## config.mk

```make
export PLATFORM = asap7
export DESIGN_NAME = superscalar_perf_monitor_flat
export DESIGN_NICKNAME = d
export VERILOG_FILES = /design/src/rtl/superscalar_perf_monitor_pkg.sv /design/src/rtl/superscalar_perf_monitor_if.sv /design/src/rtl/superscalar_perf_monitor_perf_counter.sv /design/src/rtl/superscalar_perf_monitor.sv /design/src/flat_wrapper.sv
export SDC_FILE = /design/constraint.sdc
export NUM_CORES = 1
export LEC_CHECK = 0
export BUFFER_PORTS_ARGS = -buffer_cell BUFx2_ASAP7_75t_R
export CORE_AREA = 1 1 21.2 21.4
export CORNER = BC
export DETAILED_ROUTE_END_ITERATION = 16
export DIE_AREA = 0 0 22.2 22.4
export PLACE_DENSITY = 0.84
export SLEW_MARGIN = 10
export SYNTH_ARGS = -nofsm -noshare
export SYNTH_HDL_FRONTEND = slang
export SYNTH_SLANG_ARGS = --single-unit
```

## constraint.sdc

```tcl
# times in ps, capacitances in fF
create_clock -name clk -period 332 [get_ports clk]
set_input_delay 0 -clock clk [delete_from_list [all_inputs] [get_ports clk]]
set_output_delay 0 -clock clk [all_outputs]
set_load 1 [all_outputs]
```

## src/rtl/superscalar_perf_monitor_pkg.sv

```systemverilog
// Shared constants for the dual-issue performance monitor: counter map, opcodes, NOP encoding.
// Pure declarations; no logic, no latency.
package superscalar_perf_monitor_pkg;

  localparam int CNT_CYCLES   = 0;
  localparam int CNT_INSTRS   = 1;
  localparam int CNT_BRANCHES = 2;
  localparam int CNT_BR_MISS  = 3;
  localparam int CNT_JUMPS    = 4;
  localparam int CNT_JMP_MISS = 5;
  localparam int CNT_STATUS   = 6;
  localparam int NUM_CNT      = 6;
  localparam int RD_ADDR_W    = 3;

  localparam logic [6:0]  OP_BRANCH    = 7'b1100011;
  localparam logic [6:0]  OP_JAL       = 7'b1101111;
  localparam logic [6:0]  OP_JALR      = 7'b1100111;
  localparam logic [31:0] NOP_WORD_DEF = 32'h0000_0013;

  typedef enum logic {
    ST_RUN    = 1'b0,
    ST_HALTED = 1'b1
  } state_e;

  // Population count of two slot flags: 0, 1 or 2.
  function automatic logic [1:0] count2(input logic a, input logic b);
    return {a & b, a ^ b};
  endfunction

endpackage

```

## src/rtl/superscalar_perf_monitor_if.sv

```systemverilog
// Pipeline tap and counter read port of the performance monitor.
// Read port is fire-and-forget: rd_req is always accepted, data returns one cycle later.
interface superscalar_perf_monitor_if
  import superscalar_perf_monitor_pkg::*;
#(
  parameter int WIDTH = 32
);
  logic                 en;
  logic                 clr;
  logic [31:0]          instr_d1;
  logic [31:0]          instr_d2;
  logic [6:0]           op_e1;
  logic [6:0]           op_e2;
  logic                 mispredict1;
  logic                 mispredict2;
  logic                 pred_taken1;
  logic                 pred_taken2;
  logic [31:0]          pc_f1;
  logic [31:0]          pc_f2;
  logic [31:0]          instr_f1;
  logic [31:0]          instr_f2;
  logic                 rd_req;
  logic [RD_ADDR_W-1:0] rd_addr;
  logic                 rd_valid;
  logic [WIDTH-1:0]     rd_data;
  logic                 halted;

  modport master (
    output en, clr, instr_d1, instr_d2, op_e1, op_e2, mispredict1, mispredict2,
           pred_taken1, pred_taken2, pc_f1, pc_f2, instr_f1, instr_f2, rd_req, rd_addr,
    input  rd_valid, rd_data, halted
  );

  modport slave (
    input  en, clr, instr_d1, instr_d2, op_e1, op_e2, mispredict1, mispredict2,
           pred_taken1, pred_taken2, pc_f1, pc_f2, instr_f1, instr_f2, rd_req, rd_addr,
    output rd_valid, rd_data, halted
  );

endinterface

```

## src/rtl/superscalar_perf_monitor_perf_counter.sv

```systemverilog
// One event counter with 0..2 increment and sticky overflow; updates on the edge after inputs.
// PERF_SATURATE_EN defined: clamp at all-ones; undefined: wrap modulo 2^WIDTH.
module perf_counter #(
  parameter int WIDTH = 32
) (
  input  logic             clk,
  input  logic             reset,
  input  logic             en,
  input  logic             clr,
  input  logic [1:0]       inc,
  output logic [WIDTH-1:0] cnt,
  output logic             ovf
);

  logic [WIDTH-1:0] cnt_q, cnt_d;
  logic             ovf_q, ovf_d;
  logic [WIDTH:0]   sum;

  always_comb begin
    sum   = {1'b0, cnt_q} + {{(WIDTH - 1){1'b0}}, inc};
    cnt_d = cnt_q;
    ovf_d = ovf_q;
    if (clr) begin
      cnt_d = '0;
      ovf_d = 1'b0;
    end else if (en) begin
      ovf_d = ovf_q | sum[WIDTH];
`ifdef PERF_SATURATE_EN
      cnt_d = sum[WIDTH] ? {WIDTH{1'b1}} : sum[WIDTH-1:0];
`else
      cnt_d = sum[WIDTH-1:0];
`endif
    end
  end

  always_ff @(posedge clk) begin
    if (!reset) begin
      cnt_q <= '0;
      ovf_q <= 1'b0;
    end else begin
      cnt_q <= cnt_d;
      ovf_q <= ovf_d;
    end
  end

  assign cnt = cnt_q;
  assign ovf = ovf_q;

endmodule

```

## src/rtl/superscalar_perf_monitor.sv

```systemverilog
// Dual-issue perf monitor: six event counters, parked-NOP halt detection, 1-cycle registered read.
// Reads always accepted (one per cycle); PERF_SATURATE_EN selects saturating counters.
module superscalar_perf_monitor
  import superscalar_perf_monitor_pkg::*;
#(
  parameter int          WIDTH    = 32,
  parameter logic [31:0] NOP_WORD = NOP_WORD_DEF
) (
  input  logic                     clk,
  input  logic                     reset,
  superscalar_perf_monitor_if.slave bus
);

  state_e           state_q, state_d;
  logic             prev_valid_q, prev_valid_d;
  logic [31:0]      prev_pc1_q, prev_pc1_d, prev_pc2_q, prev_pc2_d;
  logic             rd_valid_q, rd_valid_d;
  logic [WIDTH-1:0] rd_data_q, rd_data_d;

  logic [1:0]       inc [NUM_CNT];
  logic [WIDTH-1:0] cnt [NUM_CNT];
  logic [NUM_CNT-1:0] ovf;
  logic             cnt_en, halt_hit;
  logic             br1, br2, jmp1, jmp2, ins1, ins2;
  logic [6:0]       stat7;
  logic [WIDTH-1:0] status;
  int               rd_sel;

  always_comb begin
    ins1 = (bus.instr_d1 != '0) && (bus.instr_d1 != NOP_WORD);
    ins2 = (bus.instr_d2 != '0) && (bus.instr_d2 != NOP_WORD);
    br1  = bus.op_e1 == OP_BRANCH;
    br2  = bus.op_e2 == OP_BRANCH;
    jmp1 = (bus.op_e1 == OP_JAL) || (bus.op_e1 == OP_JALR);
    jmp2 = (bus.op_e2 == OP_JAL) || (bus.op_e2 == OP_JALR);
    inc[CNT_CYCLES]   = 2'd1;
    inc[CNT_INSTRS]   = count2(ins1, ins2);
    inc[CNT_BRANCHES] = count2(br1, br2);
    inc[CNT_BR_MISS]  = count2(br1 & bus.mispredict1, br2 & bus.mispredict2);
    inc[CNT_JUMPS]    = count2(jmp1, jmp2);
    inc[CNT_JMP_MISS] = count2(jmp1 & ~bus.pred_taken1, jmp2 & ~bus.pred_taken2);
  end

  assign cnt_en = bus.en && (state_q == ST_RUN);

  for (genvar i = 0; i < NUM_CNT; i++) begin : g_cnt
    perf_counter #(.WIDTH(WIDTH)) u_cnt (
      .clk   (clk),
      .reset (reset),
      .en    (cnt_en),
      .clr   (bus.clr),
      .inc   (inc[i]),
      .cnt   (cnt[i]),
      .ovf   (ovf[i])
    );
  end

  // Completion: both fetch slots re-fetching the same PC holding a NOP. Independent of en.
  assign halt_hit = prev_valid_q
                 && (bus.pc_f1 == prev_pc1_q) && (bus.pc_f2 == prev_pc2_q)
                 && (bus.instr_f1 == NOP_WORD) && (bus.instr_f2 == NOP_WORD);

  assign stat7 = {ovf, state_q == ST_HALTED};
  if (WIDTH > 7) begin : g_stat_pad
    assign status = {{(WIDTH - 7){1'b0}}, stat7};
  end else if (WIDTH == 7) begin : g_stat_full
    assign status = stat7;
  end else begin : g_stat_trunc
    assign status = stat7[WIDTH-1:0];
  end

  always_comb begin
    state_d      = state_q;
    prev_valid_d = !bus.clr;
    prev_pc1_d   = bus.pc_f1;
    prev_pc2_d   = bus.pc_f2;
    rd_valid_d   = bus.rd_req;
    rd_data_d    = rd_data_q;
    rd_sel       = int'(bus.rd_addr);
    if (bus.clr) begin
      state_d = ST_RUN;
    end else if (state_q == ST_RUN && halt_hit) begin
      state_d = ST_HALTED;
    end
    // Counter outputs are the pre-increment (and pre-clear) values for this edge.
    if (bus.rd_req) begin
      case (rd_sel)
        CNT_CYCLES:   rd_data_d = cnt[CNT_CYCLES];
        CNT_INSTRS:   rd_data_d = cnt[CNT_INSTRS];
        CNT_BRANCHES: rd_data_d = cnt[CNT_BRANCHES];
        CNT_BR_MISS:  rd_data_d = cnt[CNT_BR_MISS];
        CNT_JUMPS:    rd_data_d = cnt[CNT_JUMPS];
        CNT_JMP_MISS: rd_data_d = cnt[CNT_JMP_MISS];
        CNT_STATUS:   rd_data_d = status;
        default:      rd_data_d = '0;
      endcase
    end
  end

  always_ff @(posedge clk) begin
    if (!reset) begin
      state_q      <= ST_RUN;
      prev_valid_q <= 1'b0;
      rd_valid_q   <= 1'b0;
      rd_data_q    <= '0;
    end else begin
      state_q      <= state_d;
      prev_valid_q <= prev_valid_d;
      rd_valid_q   <= rd_valid_d;
      rd_data_q    <= rd_data_d;
    end
  end

  // Fetch PCs are tracked every cycle, including under reset; prev_valid gates their use.
  always_ff @(posedge clk) begin
    prev_pc1_q <= prev_pc1_d;
    prev_pc2_q <= prev_pc2_d;
  end

  assign bus.rd_valid = rd_valid_q;
  assign bus.rd_data  = rd_data_q;
  assign bus.halted   = (state_q == ST_HALTED);

endmodule

```

## src/flat_wrapper.sv

```systemverilog
// flat-port wrapper written by rule: the top's interface ports become plain ports
module superscalar_perf_monitor_flat import superscalar_perf_monitor_pkg::*;
#(
  parameter int          WIDTH    = 32,
  parameter logic [31:0] NOP_WORD = NOP_WORD_DEF
)
  (clk, reset, bus_en, bus_clr, bus_instr_d1, bus_instr_d2, bus_op_e1, bus_op_e2, bus_mispredict1, bus_mispredict2, bus_pred_taken1, bus_pred_taken2, bus_pc_f1, bus_pc_f2, bus_instr_f1, bus_instr_f2, bus_rd_req, bus_rd_addr, bus_rd_valid, bus_rd_data, bus_halted);
  superscalar_perf_monitor_if #(.WIDTH(WIDTH)) bus_i ();
  input  logic clk;
  input  logic reset;
  input wire logic [$bits(bus_i.en)-1:0] bus_en;
  input wire logic [$bits(bus_i.clr)-1:0] bus_clr;
  input wire logic [$bits(bus_i.instr_d1)-1:0] bus_instr_d1;
  input wire logic [$bits(bus_i.instr_d2)-1:0] bus_instr_d2;
  input wire logic [$bits(bus_i.op_e1)-1:0] bus_op_e1;
  input wire logic [$bits(bus_i.op_e2)-1:0] bus_op_e2;
  input wire logic [$bits(bus_i.mispredict1)-1:0] bus_mispredict1;
  input wire logic [$bits(bus_i.mispredict2)-1:0] bus_mispredict2;
  input wire logic [$bits(bus_i.pred_taken1)-1:0] bus_pred_taken1;
  input wire logic [$bits(bus_i.pred_taken2)-1:0] bus_pred_taken2;
  input wire logic [$bits(bus_i.pc_f1)-1:0] bus_pc_f1;
  input wire logic [$bits(bus_i.pc_f2)-1:0] bus_pc_f2;
  input wire logic [$bits(bus_i.instr_f1)-1:0] bus_instr_f1;
  input wire logic [$bits(bus_i.instr_f2)-1:0] bus_instr_f2;
  input wire logic [$bits(bus_i.rd_req)-1:0] bus_rd_req;
  input wire logic [$bits(bus_i.rd_addr)-1:0] bus_rd_addr;
  output wire logic [$bits(bus_i.rd_valid)-1:0] bus_rd_valid;
  output wire logic [$bits(bus_i.rd_data)-1:0] bus_rd_data;
  output wire logic [$bits(bus_i.halted)-1:0] bus_halted;
  assign bus_i.en = bus_en;
  assign bus_i.clr = bus_clr;
  assign bus_i.instr_d1 = bus_instr_d1;
  assign bus_i.instr_d2 = bus_instr_d2;
  assign bus_i.op_e1 = bus_op_e1;
  assign bus_i.op_e2 = bus_op_e2;
  assign bus_i.mispredict1 = bus_mispredict1;
  assign bus_i.mispredict2 = bus_mispredict2;
  assign bus_i.pred_taken1 = bus_pred_taken1;
  assign bus_i.pred_taken2 = bus_pred_taken2;
  assign bus_i.pc_f1 = bus_pc_f1;
  assign bus_i.pc_f2 = bus_pc_f2;
  assign bus_i.instr_f1 = bus_instr_f1;
  assign bus_i.instr_f2 = bus_instr_f2;
  assign bus_i.rd_req = bus_rd_req;
  assign bus_i.rd_addr = bus_rd_addr;
  assign bus_rd_valid = bus_i.rd_valid;
  assign bus_rd_data = bus_i.rd_data;
  assign bus_halted = bus_i.halted;
  superscalar_perf_monitor #(.WIDTH(WIDTH), .NOP_WORD(NOP_WORD)) u_core (.clk(clk), .reset(reset), .bus(bus_i));
endmodule
```

After elaboration in Yosys (flattened, before gate mapping):

Index checks and enable logic that the tools add are counted.

* bits in registers: 297

* add/subtract/negate cells: 6
* bitwise gates (word level): 24
* multiplexer cells: 1
* reductions and logical operators: 15
* equality and inequality tests: 18

Operator list (count)
* $pmux 32 s7: 1
* $add 32x2->33: 5
* $eq 32x32->1: 2
* $eq 32x5->1 const B: 2
* $ne 32x5->1 const B: 2
* $reduce_bool 32->1: 2
* $eq 7x7->1 const B: 6
* $add 32x1->33 const B: 1
* $and 1x1->1: 9
* $eq 3x3->1 const B: 3
* $logic_and 1x1->1: 8
* $eq 3x2->1 const B: 2
* $or 1x1->1: 6
* $xor 1x1->1: 5
* $not 1->1: 4
* $eq 3x1->1 const B: 1
* $logic_not 3->1: 1
* $logic_or 1x1->1: 2
* $reduce_or 2->1: 1
* $logic_not 1->1: 1

Longest topological paths before layout:

Gate-level depths: netlist of the first run.

* word-level depth: 6
* depth in mapped cells: 14
* mapped depth without buffers: 12

By module:

A second synthesis of the first run with hierarchy kept.

* cells, all modules: 1723
* area, all modules: 220.858 µm²

Modules (own cells, without submodules)
* perf_counter: instances 6, sequential area each 9.623 µm², area an instance 24.057 µm², cells an instance 193
* superscalar_perf_monitor: instances 1, sequential area each 28.868 µm², area an instance 76.516 µm², cells an instance 565

Worst setup path before layout of the first run:

OpenSTA, ideal clock, no wires.

* path type: input to register
* start point: input bus_instr_d1[17]
* end point: register u_core.g_cnt[1].u_cnt.cnt_q[28]
* data required time: 317.0 ps
* setup time: 15.0 ps
* setup slack: 9.6 ps
* buffers on the path: 2
* stages: 14
* arrival time: 307.3 ps
* path through: OR4x1 > OR5x1 > OR5x1 > OR5x1 > AOI21x1 > FAx1 > NAND3x1 > OR5x1 > BUFx2 > OR4x1 > BUFx2 > OR3x1 > XOR2x2 > AND2x2

* word-level cells in the longest chain between the ends: 4

Ends and longest elaborated chain
* from (decl): line flat_wrapper.sv:13 `input wire logic [$bits(bus_i.instr_d1)-1:0] bus_instr_d1;`
* $ne 32x5->1 or $reduce_bool 32->1 (tied branches): line superscalar_perf_monitor.sv:30 `ins1 = (bus.instr_d1 != '0) && (bus.instr_d1 != NOP_WORD);`
* $logic_and 1x1->1 (*): line superscalar_perf_monitor.sv:30
* $xor 1x1->1 or $and 1x1->1 (tied branches): line superscalar_perf_monitor_pkg.sv:27 `return {a & b, a ^ b};`
* $add 32x2->33 (*): line superscalar_perf_monitor_perf_counter.sv:20 `sum = {1'b0, cnt_q} + {{(WIDTH - 1){1'b0}}, inc};`
* to (signal assigned): line superscalar_perf_monitor_perf_counter.sv:41 `cnt_q <= cnt_d;`
* to (decl): line superscalar_perf_monitor_perf_counter.sv:15 `logic [WIDTH-1:0] cnt_q, cnt_d;`

Mark *: on every way between the ends. The rest lies on a longest branch, timed or not.
A chain may end at the register's enable or synchronous reset.

Final worst setup path of the first run:

* start point: register u_core.g_cnt[4].u_cnt.cnt_q[0]
* end point: register u_core.g_cnt[4].u_cnt.cnt_q[26]

* word-level cells in the longest chain between the ends: 1

Ends and longest elaborated chain (line)
* from (decl): superscalar_perf_monitor_perf_counter.sv:15
* from (signal assigned): superscalar_perf_monitor_perf_counter.sv:41
* $add 32x2->33: superscalar_perf_monitor_perf_counter.sv:20

Every way passes these cells.

==> metrics.yaml, run 1 <==
final_layout:
  drive_above_1_share_pct: 55.40
  final_cell_mix: "BUFx2 (751), DFFHQNx1 (297), OR3x1 (121), AND2x2 (110), AND3x1 (102)"
  area_growth_pct: 30.92
  diodes: 0
  design_area_um2: 272.9
  final_common_cell: "BUFx2"
  final_nets: 2438
  fill_cells: 1508
global_route:
  top_usage_layer: "M3"
  grt_usage_pct: 16.49
  grt_overflow: 0
  grt_use_m3_pct: 34.51
  m4_usage_pct: 4.728
  grt_pass1_vias: 17993
  grt_pass1_wl_mm: 10.11
  grt_util_m2_pct: 30.50
  grt_max_degree: 57
die:
  core_um2: 407.9
  die_y_um: 22.40
  die_area_um2: 497.3
  start_util_pct: 51.11
  rows: 75
  die_w_um: 22.20
  pin_count: 252
route:
  wl_per_cell_um: 3.321
  viasPerCell: 8.616
  drt_pass1_iterations: 5
  wl_m3_mm: 3.873
  m2_length_mm: 1.993
  wl_mm: 7.937
  drt-initial-drc-count: 680
  wl_m4_mm: 1.098
  vias: 20593
  ant_nets: 0
  drc: 0
synthesis:
  synth-async-reset-ratio_pct: 0
  ys_ff_latch: 297
  syn_area_per_cell_um2: 0.1405
  synth_cell_type_count: 43
  synth_nets: 1707
  ys.flop_type: "DFFHQNx1"
  syn-cell-area_um2: 208.5
  ys_seq_area_share_pct: 41.54
  yosysWarnings: 1
  synthCells: 1484
critical_path:
  startpoint_type: "register"
  crit_start: "u_core.g_cnt[4].u_cnt.cnt[0]"
  crit_path_max_fanout: 9
  cp_data_arrival_time_ps: 367
  critPathKind: "reg -> reg"
  crit-reg2reg-launch: "u_core.g_cnt[4].u_cnt.cnt[0]"
  reg2reg_slack_ps: 29
  setup.worst_path.end_class: "register"
  cp.required_ps: 396
sta:
  tightest_slew_ps: 138.9
  period_minus_slack_ps: 302.8
  drv_slew: 0
  fin_worst_skew_ps: 8.410
  fmax_mhz: 3303
  rsz0062_at_grt: "false"
  final.period_utilization_pct: 91.20
  hold_viol: 0
  finalSetupViolations: 0
  tns_ps: 0
  max-slew-margin-rel_pct: 56.59
pwr:
  power_per_cell_area_mw_per_mm2: 10940
  vdd_drop_max_mv: 5.852
  leakage_nw: 168.4
clock_network:
  numCtsBuffers: 36
  cts_max_level: 2
  ctsResizeCount: 0
  path_clk_slew_ps: 15
  clock_latency_ps: 77
  cts.path.max_buffers: 3
  cts.sinks: 297
  cts-root-buf: "BUFx4"
  cts_tree: "built"
hold_path:
  holdCritPathClass: "in -> reg"
  min_from: "bus_pc_f2[10]"
placed_design:
  dpl.hpwl_mm: 3.730
  portBuffers: 251
  gp_congestion: 0.6208
  place_area_um2: 227.9
status:
  status: "finished clean"
flow_run:
  cap_violations: 0
[cells in the mapped netlist (all sizes together) (38+ instances only)]
cell    number  share of area [%]
DFFHQN     297                 42
OR3        125                5.3
AND2       111                4.7
AND3       103                4.3
INV         84                1.8
OR4         82                4.0
XOR2        74                5.7
BUF         73                2.7
NAND2       60                2.5
OA211       60                3.4
OAI21       56                3.1
OR5         53                3.0
OA22        50                3.5
NOR2        45                1.9
OR2         39                1.7
AO21        38                1.6
[metrics by stage]
stage | hold slack [ps] | setup slack (ps) | utilization, % | power (mW) | std cells
CTS | -49.97 | 47.29 | 65.02 | 2.885 | 2284
detailed placement | 3.162 | 9.668 | 55.88 | 1.649 | 1837
floorplan | -9.198 | 9.639 | - | 1.553 | 1484
global route | 0.07467 | 28.84 | 66.92 | 3.015 | 2390
global placement | 2.918 | 12.73 | 55.88 | 1.646 | 1837
finish | 3.416 | 29.21 | 66.92 | 2.985 | 2390
[where the power goes]
group / total [mW] / internal, mW / switching [mW] / leakage, nW
combinational: 0.390 / 0.214 / 0.175 / 113
sequential: 1.38 / 1.36 / 0.0198 / 48.0
clock: 1.21 / 0.683 / 0.531 / 7.80
[worst paths after layout]
check	depth (start not counted)	end
min reg2reg	1	u_core.g_cnt[3].u_cnt.ovf
max reg2reg	8	u_core.g_cnt[4].u_cnt.cnt[26]
max	8	u_core.g_cnt[4].u_cnt.cnt[26]
min	7	u_core.prev_pc2_q[10]
[area by class of cell]
class	count	area [um2]	area share, %
clock buffers	61	9.142	3.349
clock inverters	2	0.1458	0.05342
inverters	84	3.703	1.357
multi-input cells	1030	112.6	41.27
flip-flops and latches	297	86.61	31.73
well taps	150	4.374	1.603
repair buffers	766	56.32	20.64
[cells by family (layout without fill, tap and decap cells)]
group / Yosys count / in the layout / share of synthesized area (%)
buffers and inverters: 157 / 913 / 4.427
xor gates and xnor gates: 107 / 107 / 8.231
DFF: 297 / 297 / 41.54
AOI/OAI and AO/OA: 282 / 282 / 16.77
and+or+nand+nor: 634 / 634 / 28.41
adders and majority gates: 7 / 7 / 0.6154
[metal layers]
| layer | vias to the layer above | part of all wire (%) |
|---|---|---|
| M4 | 759 | 14 |
| M5 | 28 | 12 |
| M1 | 6853 | - |
| M7 | - | 0.37 |
| M3 | 2536 | 49 |
| M6 | 18 | 0.15 |
| M2 | 10399 | 25 |
[critical path: stages, from the launching register on]
cell	delay, ps
DFFHQNx1	41
INVx1	19
FAx1	25
OR5x1	59
OR5x1	45
BUFx3	23
OR4x2	33
XOR2x2	24
AND2x2	14
[sequential cells by signal (all words and copies together) (netlist names)]
name and flops:
u_core.bus.halted 1, u_core.bus.rd_data 32, u_core.bus.rd_valid 1, u_core.g_cnt.u_cnt.cnt 192, u_core.g_cnt.u_cnt.ovf 6, u_core.prev_pc1_q 32, u_core.prev_pc2_q 32, u_core.prev_valid_q 1
[what timing repair did]
action                                 in CTS  in global routing
setup buffers                               0                  0
setup endpoints to repair                   0                  0
hold buffers                              384                106
endpoints found under the hold margin     147                 51
Note: power is estimated with default switching activity, not from simulation.
==> run 2, diff against run 1 <==
- MAX_ROUTING_LAYER: not set -> M5
==> metrics.yaml, run 2 (same netlist as run 1, synthesis figures left out) <==
die:
  start_util_pct: 51.11
  die_w_um: 22.20
  die_area_um2: 497.3
  die_y_um: 22.40
  pin_count: 252
  rows: 75
  core_um2: 407.9
critical_path:
  r2r_cells: 8
  setup.worst_path.end_class: "register"
  crit_path_cell_trace: "INVx1 > FAx1 > OR5x1 > OR5x1 > BUFx3 > OR4x2 > XOR2x2 > AND2x2"
  critPathKind: "reg -> reg"
  cp.required_ps: 397
  reg2reg_slack_ps: 17
  crit-reg2reg-launch: "u_core.g_cnt[4].u_cnt.cnt[0]"
  startpoint_type: "register"
  timing.rr.end: "u_core.g_cnt[4].u_cnt.cnt[26]"
  slowest_delay_ps: 61
  slowest_stage: "OR5x1"
  worst_path_most_repeated_cell: "OR5x1"
  crit_path_max_fanout: 9
  cp_data_arrival_time_ps: 380
sta:
  final.period_utilization_pct: 94.82
  tns_ps: 0
  finalSetupViolations: 0
  hold_viol: 0
  tightest_slew_ps: 142.9
  period_minus_slack_ps: 314.8
  rsz0062_at_grt: "false"
  whs_ps: 0.1929
  max-slew-margin-rel_pct: 55.33
  fin_worst_skew_ps: 9.133
  drv_slew: 0
  fmax_mhz: 3177
pwr:
  switching_share_pct: 24.09
  power_per_cell_area_mw_per_mm2: 11000
  seqPwrFrac_pct: 46.1
  comb_power_share_pct: 12.9
  vdd_drop_max_mv: 4.410
  p_int_mw: 2.272
  leakage_nw: 167.6
  p_sw_uw: 721.0
  p_clk_share_pct: 40.9
hold_path:
  min_from: "bus_pc_f1[5]"
  hold_path_depth: 7
  hold_end: "u_core.prev_pc1_q[5]"
  holdCritPathClass: "in -> reg"
clock_network:
  cts_max_level: 2
  clock_latency_ps: 77
  cts-root-buf: "BUFx4"
  cts.path.max_buffers: 3
  numCtsBuffers: 35
  ctsResizeCount: 0
  cts.sinks: 297
  cts_tree: "built"
  path_clk_slew_ps: 16
route:
  drt-initial-drc-count: 636
  ant_nets: 0
  vias: 20348
  drc: 0
  m2_length_mm: 2.044
  wl_m3_mm: 3.959
  viasPerCell: 8.564
  wl_per_cell_um: 3.334
  wl_mm: 7.921
  wl_m4_mm: 1.040
  drt_pass1_iterations: 4
final_layout:
  final_cell_mix: "BUFx2 (740), DFFHQNx1 (297), OR3x1 (121), AND2x2 (110), AND3x1 (102)"
  final_common_cell: "BUFx2"
  largest_register_ffs: 192
  post-route-util_pct: 66.67
  diodes: 0
  area_growth_pct: 30.44
  final_nets: 2423
  drive_above_1_share_pct: 55.12
status:
  status: "finished clean"
placed_design:
  dpl.hpwl_mm: 3.751
  portBuffers: 251
  gp_congestion: 0.6969
global_route:
  grt_pass1_wl_mm: 10.37
  grt_pass1_vias: 17666
  grt_usage_pct: 22.07
  grt_overflow: 0
  grt_max_degree: 54
flow_run:
  cap_violations: 0
run 2: cell count changes in the layout (fill, tap and decap cells not counted):
cell / change
BUFx2: -11
BUFx4f: -3
BUFx12: +2
BUFx3: +1
BUFx6f: -1
BUFx8: -1
INVx3: -1
run 2: cell type report:
type,count,area (um2)
clock buffer,62,9.302
clock inverter,1,0.07290
tap,150,4.374
sequential,297,86.61
inverter,84,3.703
timing repair buffer,752,55.24
fill,1522,135.9
multi-input combinational,1030,112.6
run 2: per-layer routing:
layer	track usage, %	part of all wire [%]	vias to the layer above
M1	-	-	6824
M2	31.92	26	10294
M3	38.06	50	2514
M4	3.812	13	716
M5	8.306	11	0
M6	-	0	0
M7	-	0	-
run 2: worst max-delay path by stage:
| stage | from | endpoint | slack (ps) | cells after the start |
|---|---|---|---|---|
| after CTS | u_core.g_cnt[0].u_cnt.cnt[7] | u_core.g_cnt[0].u_cnt.cnt[31] | 47 | 6 |
| after global placement | bus_instr_d1[17] | u_core.g_cnt[1].u_cnt.cnt[21] | 12 | 13 |
| final | u_core.g_cnt[4].u_cnt.cnt[0] | u_core.g_cnt[4].u_cnt.cnt[26] | 17 | 8 |
| after floorplan | bus_instr_d1[17] | u_core.g_cnt[1].u_cnt.cnt[28] | 10 | 14 |
| after detailed placement | bus_instr_d1[16] | u_core.g_cnt[1].u_cnt.cnt[21] | 12 | 13 |
| after global routing | u_core.g_cnt[4].u_cnt.cnt[0] | u_core.g_cnt[4].u_cnt.cnt[26] | 20 | 8 |
run 2: power groups by stage:
stage | combinational (mW) | clock, mW | sequential, mW
4_1_cts | 0.327 | 1.19 | 1.38
5_1_grt | 0.390 | 1.25 | 1.38
3_3_place_gp | 0.229 | 0 | 1.42
2_1_floorplan | 0.137 | 0 | 1.42
6_report | 0.387 | 1.23 | 1.38
3_5_place_dp | 0.231 | 0 | 1.42
run 2: stage by stage:
step	power, mW	std cells	area [um2]	setup WS [ps]
global route	3.026	2376	271.9	20.21
finish	2.993	2376	271.9	17.20
floorplan	1.553	1484	208.5	9.639
CTS	2.898	2284	265.2	46.66
global placement	1.646	1837	227.9	12.48
detailed placement	1.649	1837	227.9	11.61
run 2: what timing repair did:
| action | CTS | global route |
|---|---|---|
| hold buffers | 384 | 92 |
| setup buffers | 0 | 0 |
| hold endpoints to repair | 146 | 45 |
run 2: worst max-delay path: cells and delay by family (launching register included):
family                   cells  cell delay, ps
adder cells (fa/ha/maj)      1              31
buffers and inverters        2              44
XOR/XNOR                     1              24
AND/OR/NAND/NOR              4             153
flip-flops                   1              41
==> run 3, diff against run 2 <==
- BUFFER_PORTS_ARGS: -buffer_cell BUFx2_ASAP7_75t_R -> not set
- CORE_AREA: 1 1 21.2 21.4 -> 1 1 20.6 20.8
- DIE_AREA: 0 0 22.2 22.4 -> 0 0 21.6 21.8
- DONT_BUFFER_PORTS: not set -> 1
- PLACE_DENSITY: 0.84 -> 0.75
==> metrics.yaml, run 3 (same netlist as run 1, synthesis figures left out) <==
status:
  status: "finished clean"
critical_path:
  cp.required_ps: 396
  setup.worst_path.end_class: "register"
  crit_path_max_fanout: 9
  critPathKind: "reg -> reg"
  crit-reg2reg-launch: "u_core.bus.halted"
  reg2reg_slack_ps: 23
  timing.rr.end: "u_core.g_cnt[2].u_cnt.cnt[31]"
  r2r_cells: 8
  crit_start: "u_core.bus.halted"
  cp_data_arrival_time_ps: 373
  startpoint_type: "register"
sta:
  period_minus_slack_ps: 309.1
  max-slew-margin-rel_pct: 44.96
  tns_ps: 0
  worst_slack_ps: 22.90
  drv_slew: 0
  fin_worst_skew_ps: 9.119
  final.period_utilization_pct: 93.10
  finalSetupViolations: 0
  hold_viol: 0
  rsz0062_at_grt: "false"
  fmax_mhz: 3235
  tightest_slew_ps: 176.1
die:
  pin_count: 252
  start_util_pct: 54.11
  rows: 73
  die_y_um: 21.80
  die_w_um: 21.60
  die_area_um2: 470.9
  core_um2: 385.3
route:
  wl_per_cell_um: 3.423
  drt-initial-drc-count: 581
  drc: 0
  ant_nets: 0
  wl_mm: 7.691
  drt_pass1_iterations: 5
  viasPerCell: 8.801
  vias: 19776
pwr:
  power_per_cell_area_mw_per_mm2: 11190
  vdd_drop_max_mv: 3.249
  leakage_nw: 162.2
  p_total_mw: 2.937
global_route:
  top_usage_layer: "M3"
  grt_util_m2_pct: 31.28
  grt_use_m3_pct: 31.62
  m4_usage_pct: 3.852
  grt_usage_pct: 19.41
  grt_pass1_wl_mm: 8.801
  grt_pass1_vias: 15735
  grt_overflow: 0
  grt_max_degree: 55
clock_network:
  clock_latency_ps: 78
  cts_tree: "built"
  cts.sinks: 297
  cts_max_level: 2
  numCtsBuffers: 35
  cts-root-buf: "BUFx4"
  cts.path.max_buffers: 3
  ctsResizeCount: 0
  path_clk_slew_ps: 16
final_layout:
  final_nets: 2298
  fill_cells: 1544
  final_cell_mix: "BUFx2 (619), DFFHQNx1 (297), OR3x1 (121), AND2x2 (110), AND3x1 (102)"
  largest_register_ffs: 192
  diodes: 0
  area_growth_pct: 25.89
  drive_above_1_share_pct: 52.45
  final_common_cell: "BUFx2"
  post-route-util_pct: 68.12
placed_design:
  portBuffers: 0
  dpl.hpwl_mm: 3.534
  gp_congestion: 0.6568
  dp_slack_ps: 2.181
hold_path:
  min_from: "bus_pc_f1[31]"
  hold_end: "u_core.prev_pc1_q[31]"
  holdCritPathClass: "in -> reg"
  hold_path_depth: 7
flow_run:
  cap_violations: 0
## run 3: changes by cell type in the layout (fill, tap and decap cells not counted), sizes merged
cell,change
BUF,-125
## run 3: cell type report
| cell class | count | area [um2] | area share [%] |
|---|---|---|---|
| Multi-Input combinational cell | 1030 | 112.6 | 42.92 |
| Sequential cell | 297 | 86.61 | 33.00 |
| Timing Repair Buffer | 627 | 46.09 | 17.56 |
| Clock buffer | 62 | 9.083 | 3.461 |
| Tap cell | 146 | 4.257 | 1.622 |
| Inverter | 84 | 3.703 | 1.411 |
| Clock inverter | 1 | 0.07290 | 0.02778 |
## run 3: worst max path at each step
stage / slack (ps) / endpoint / cells past startpoint
after detailed placement: 2 / u_core.g_cnt[1].u_cnt.cnt[30] / 12
after global routing: 23 / u_core.g_cnt[2].u_cnt.cnt[31] / 8
after floorplan: 10 / u_core.g_cnt[1].u_cnt.cnt[28] / 14
after global placement: 4 / u_core.g_cnt[1].u_cnt.cnt[28] / 12
final: 23 / u_core.g_cnt[2].u_cnt.cnt[31] / 8
after CTS: 39 / u_core.g_cnt[2].u_cnt.cnt[31] / 8
## run 3: timing repair
action | CTS | global route
setup buffers | 0 | 0
endpoints found under the hold margin | 156 | 70
hold buffers | 329 | 280
## run 3: metal layers
| layer | vias to the layer above | wire length (um) |
|---|---|---|
| M5 | 0 | 863 |
| M1 | 6575 | - |
| M6 | 0 | 0 |
| M2 | 10146 | 2034 |
| M7 | - | 0 |
| M4 | 703 | 1010 |
| M3 | 2352 | 3783 |
## run 3: through the flow
step / hold WS [ps] / cells / area, um2
floorplan: -9.198 / 1484 / 208.5
global placement: -9.103 / 1575 / 208.9
detailed placement: -9.120 / 1575 / 208.9
CTS: -52.00 / 1967 / 242.0
global route: 0.5990 / 2247 / 262.5
finish: 4.330 / 2247 / 262.5
## run 3: power by group
part	total (mW)	internal, mW	switching [mW]
clock	1.21	0.669	0.542
combinational	0.345	0.185	0.159
sequential	1.38	1.36	0.0202
total	2.94	2.22	0.721
## run 3: worst max-delay path, cell delays in order (launching register included)
cell      delay, ps
DFFHQNx1         50
NAND2x2          13
BUFx2            22
BUFx3            22
OR5x1            50
OR4x1            48
OR4x1            41
XOR2x2           29
AND2x2           14
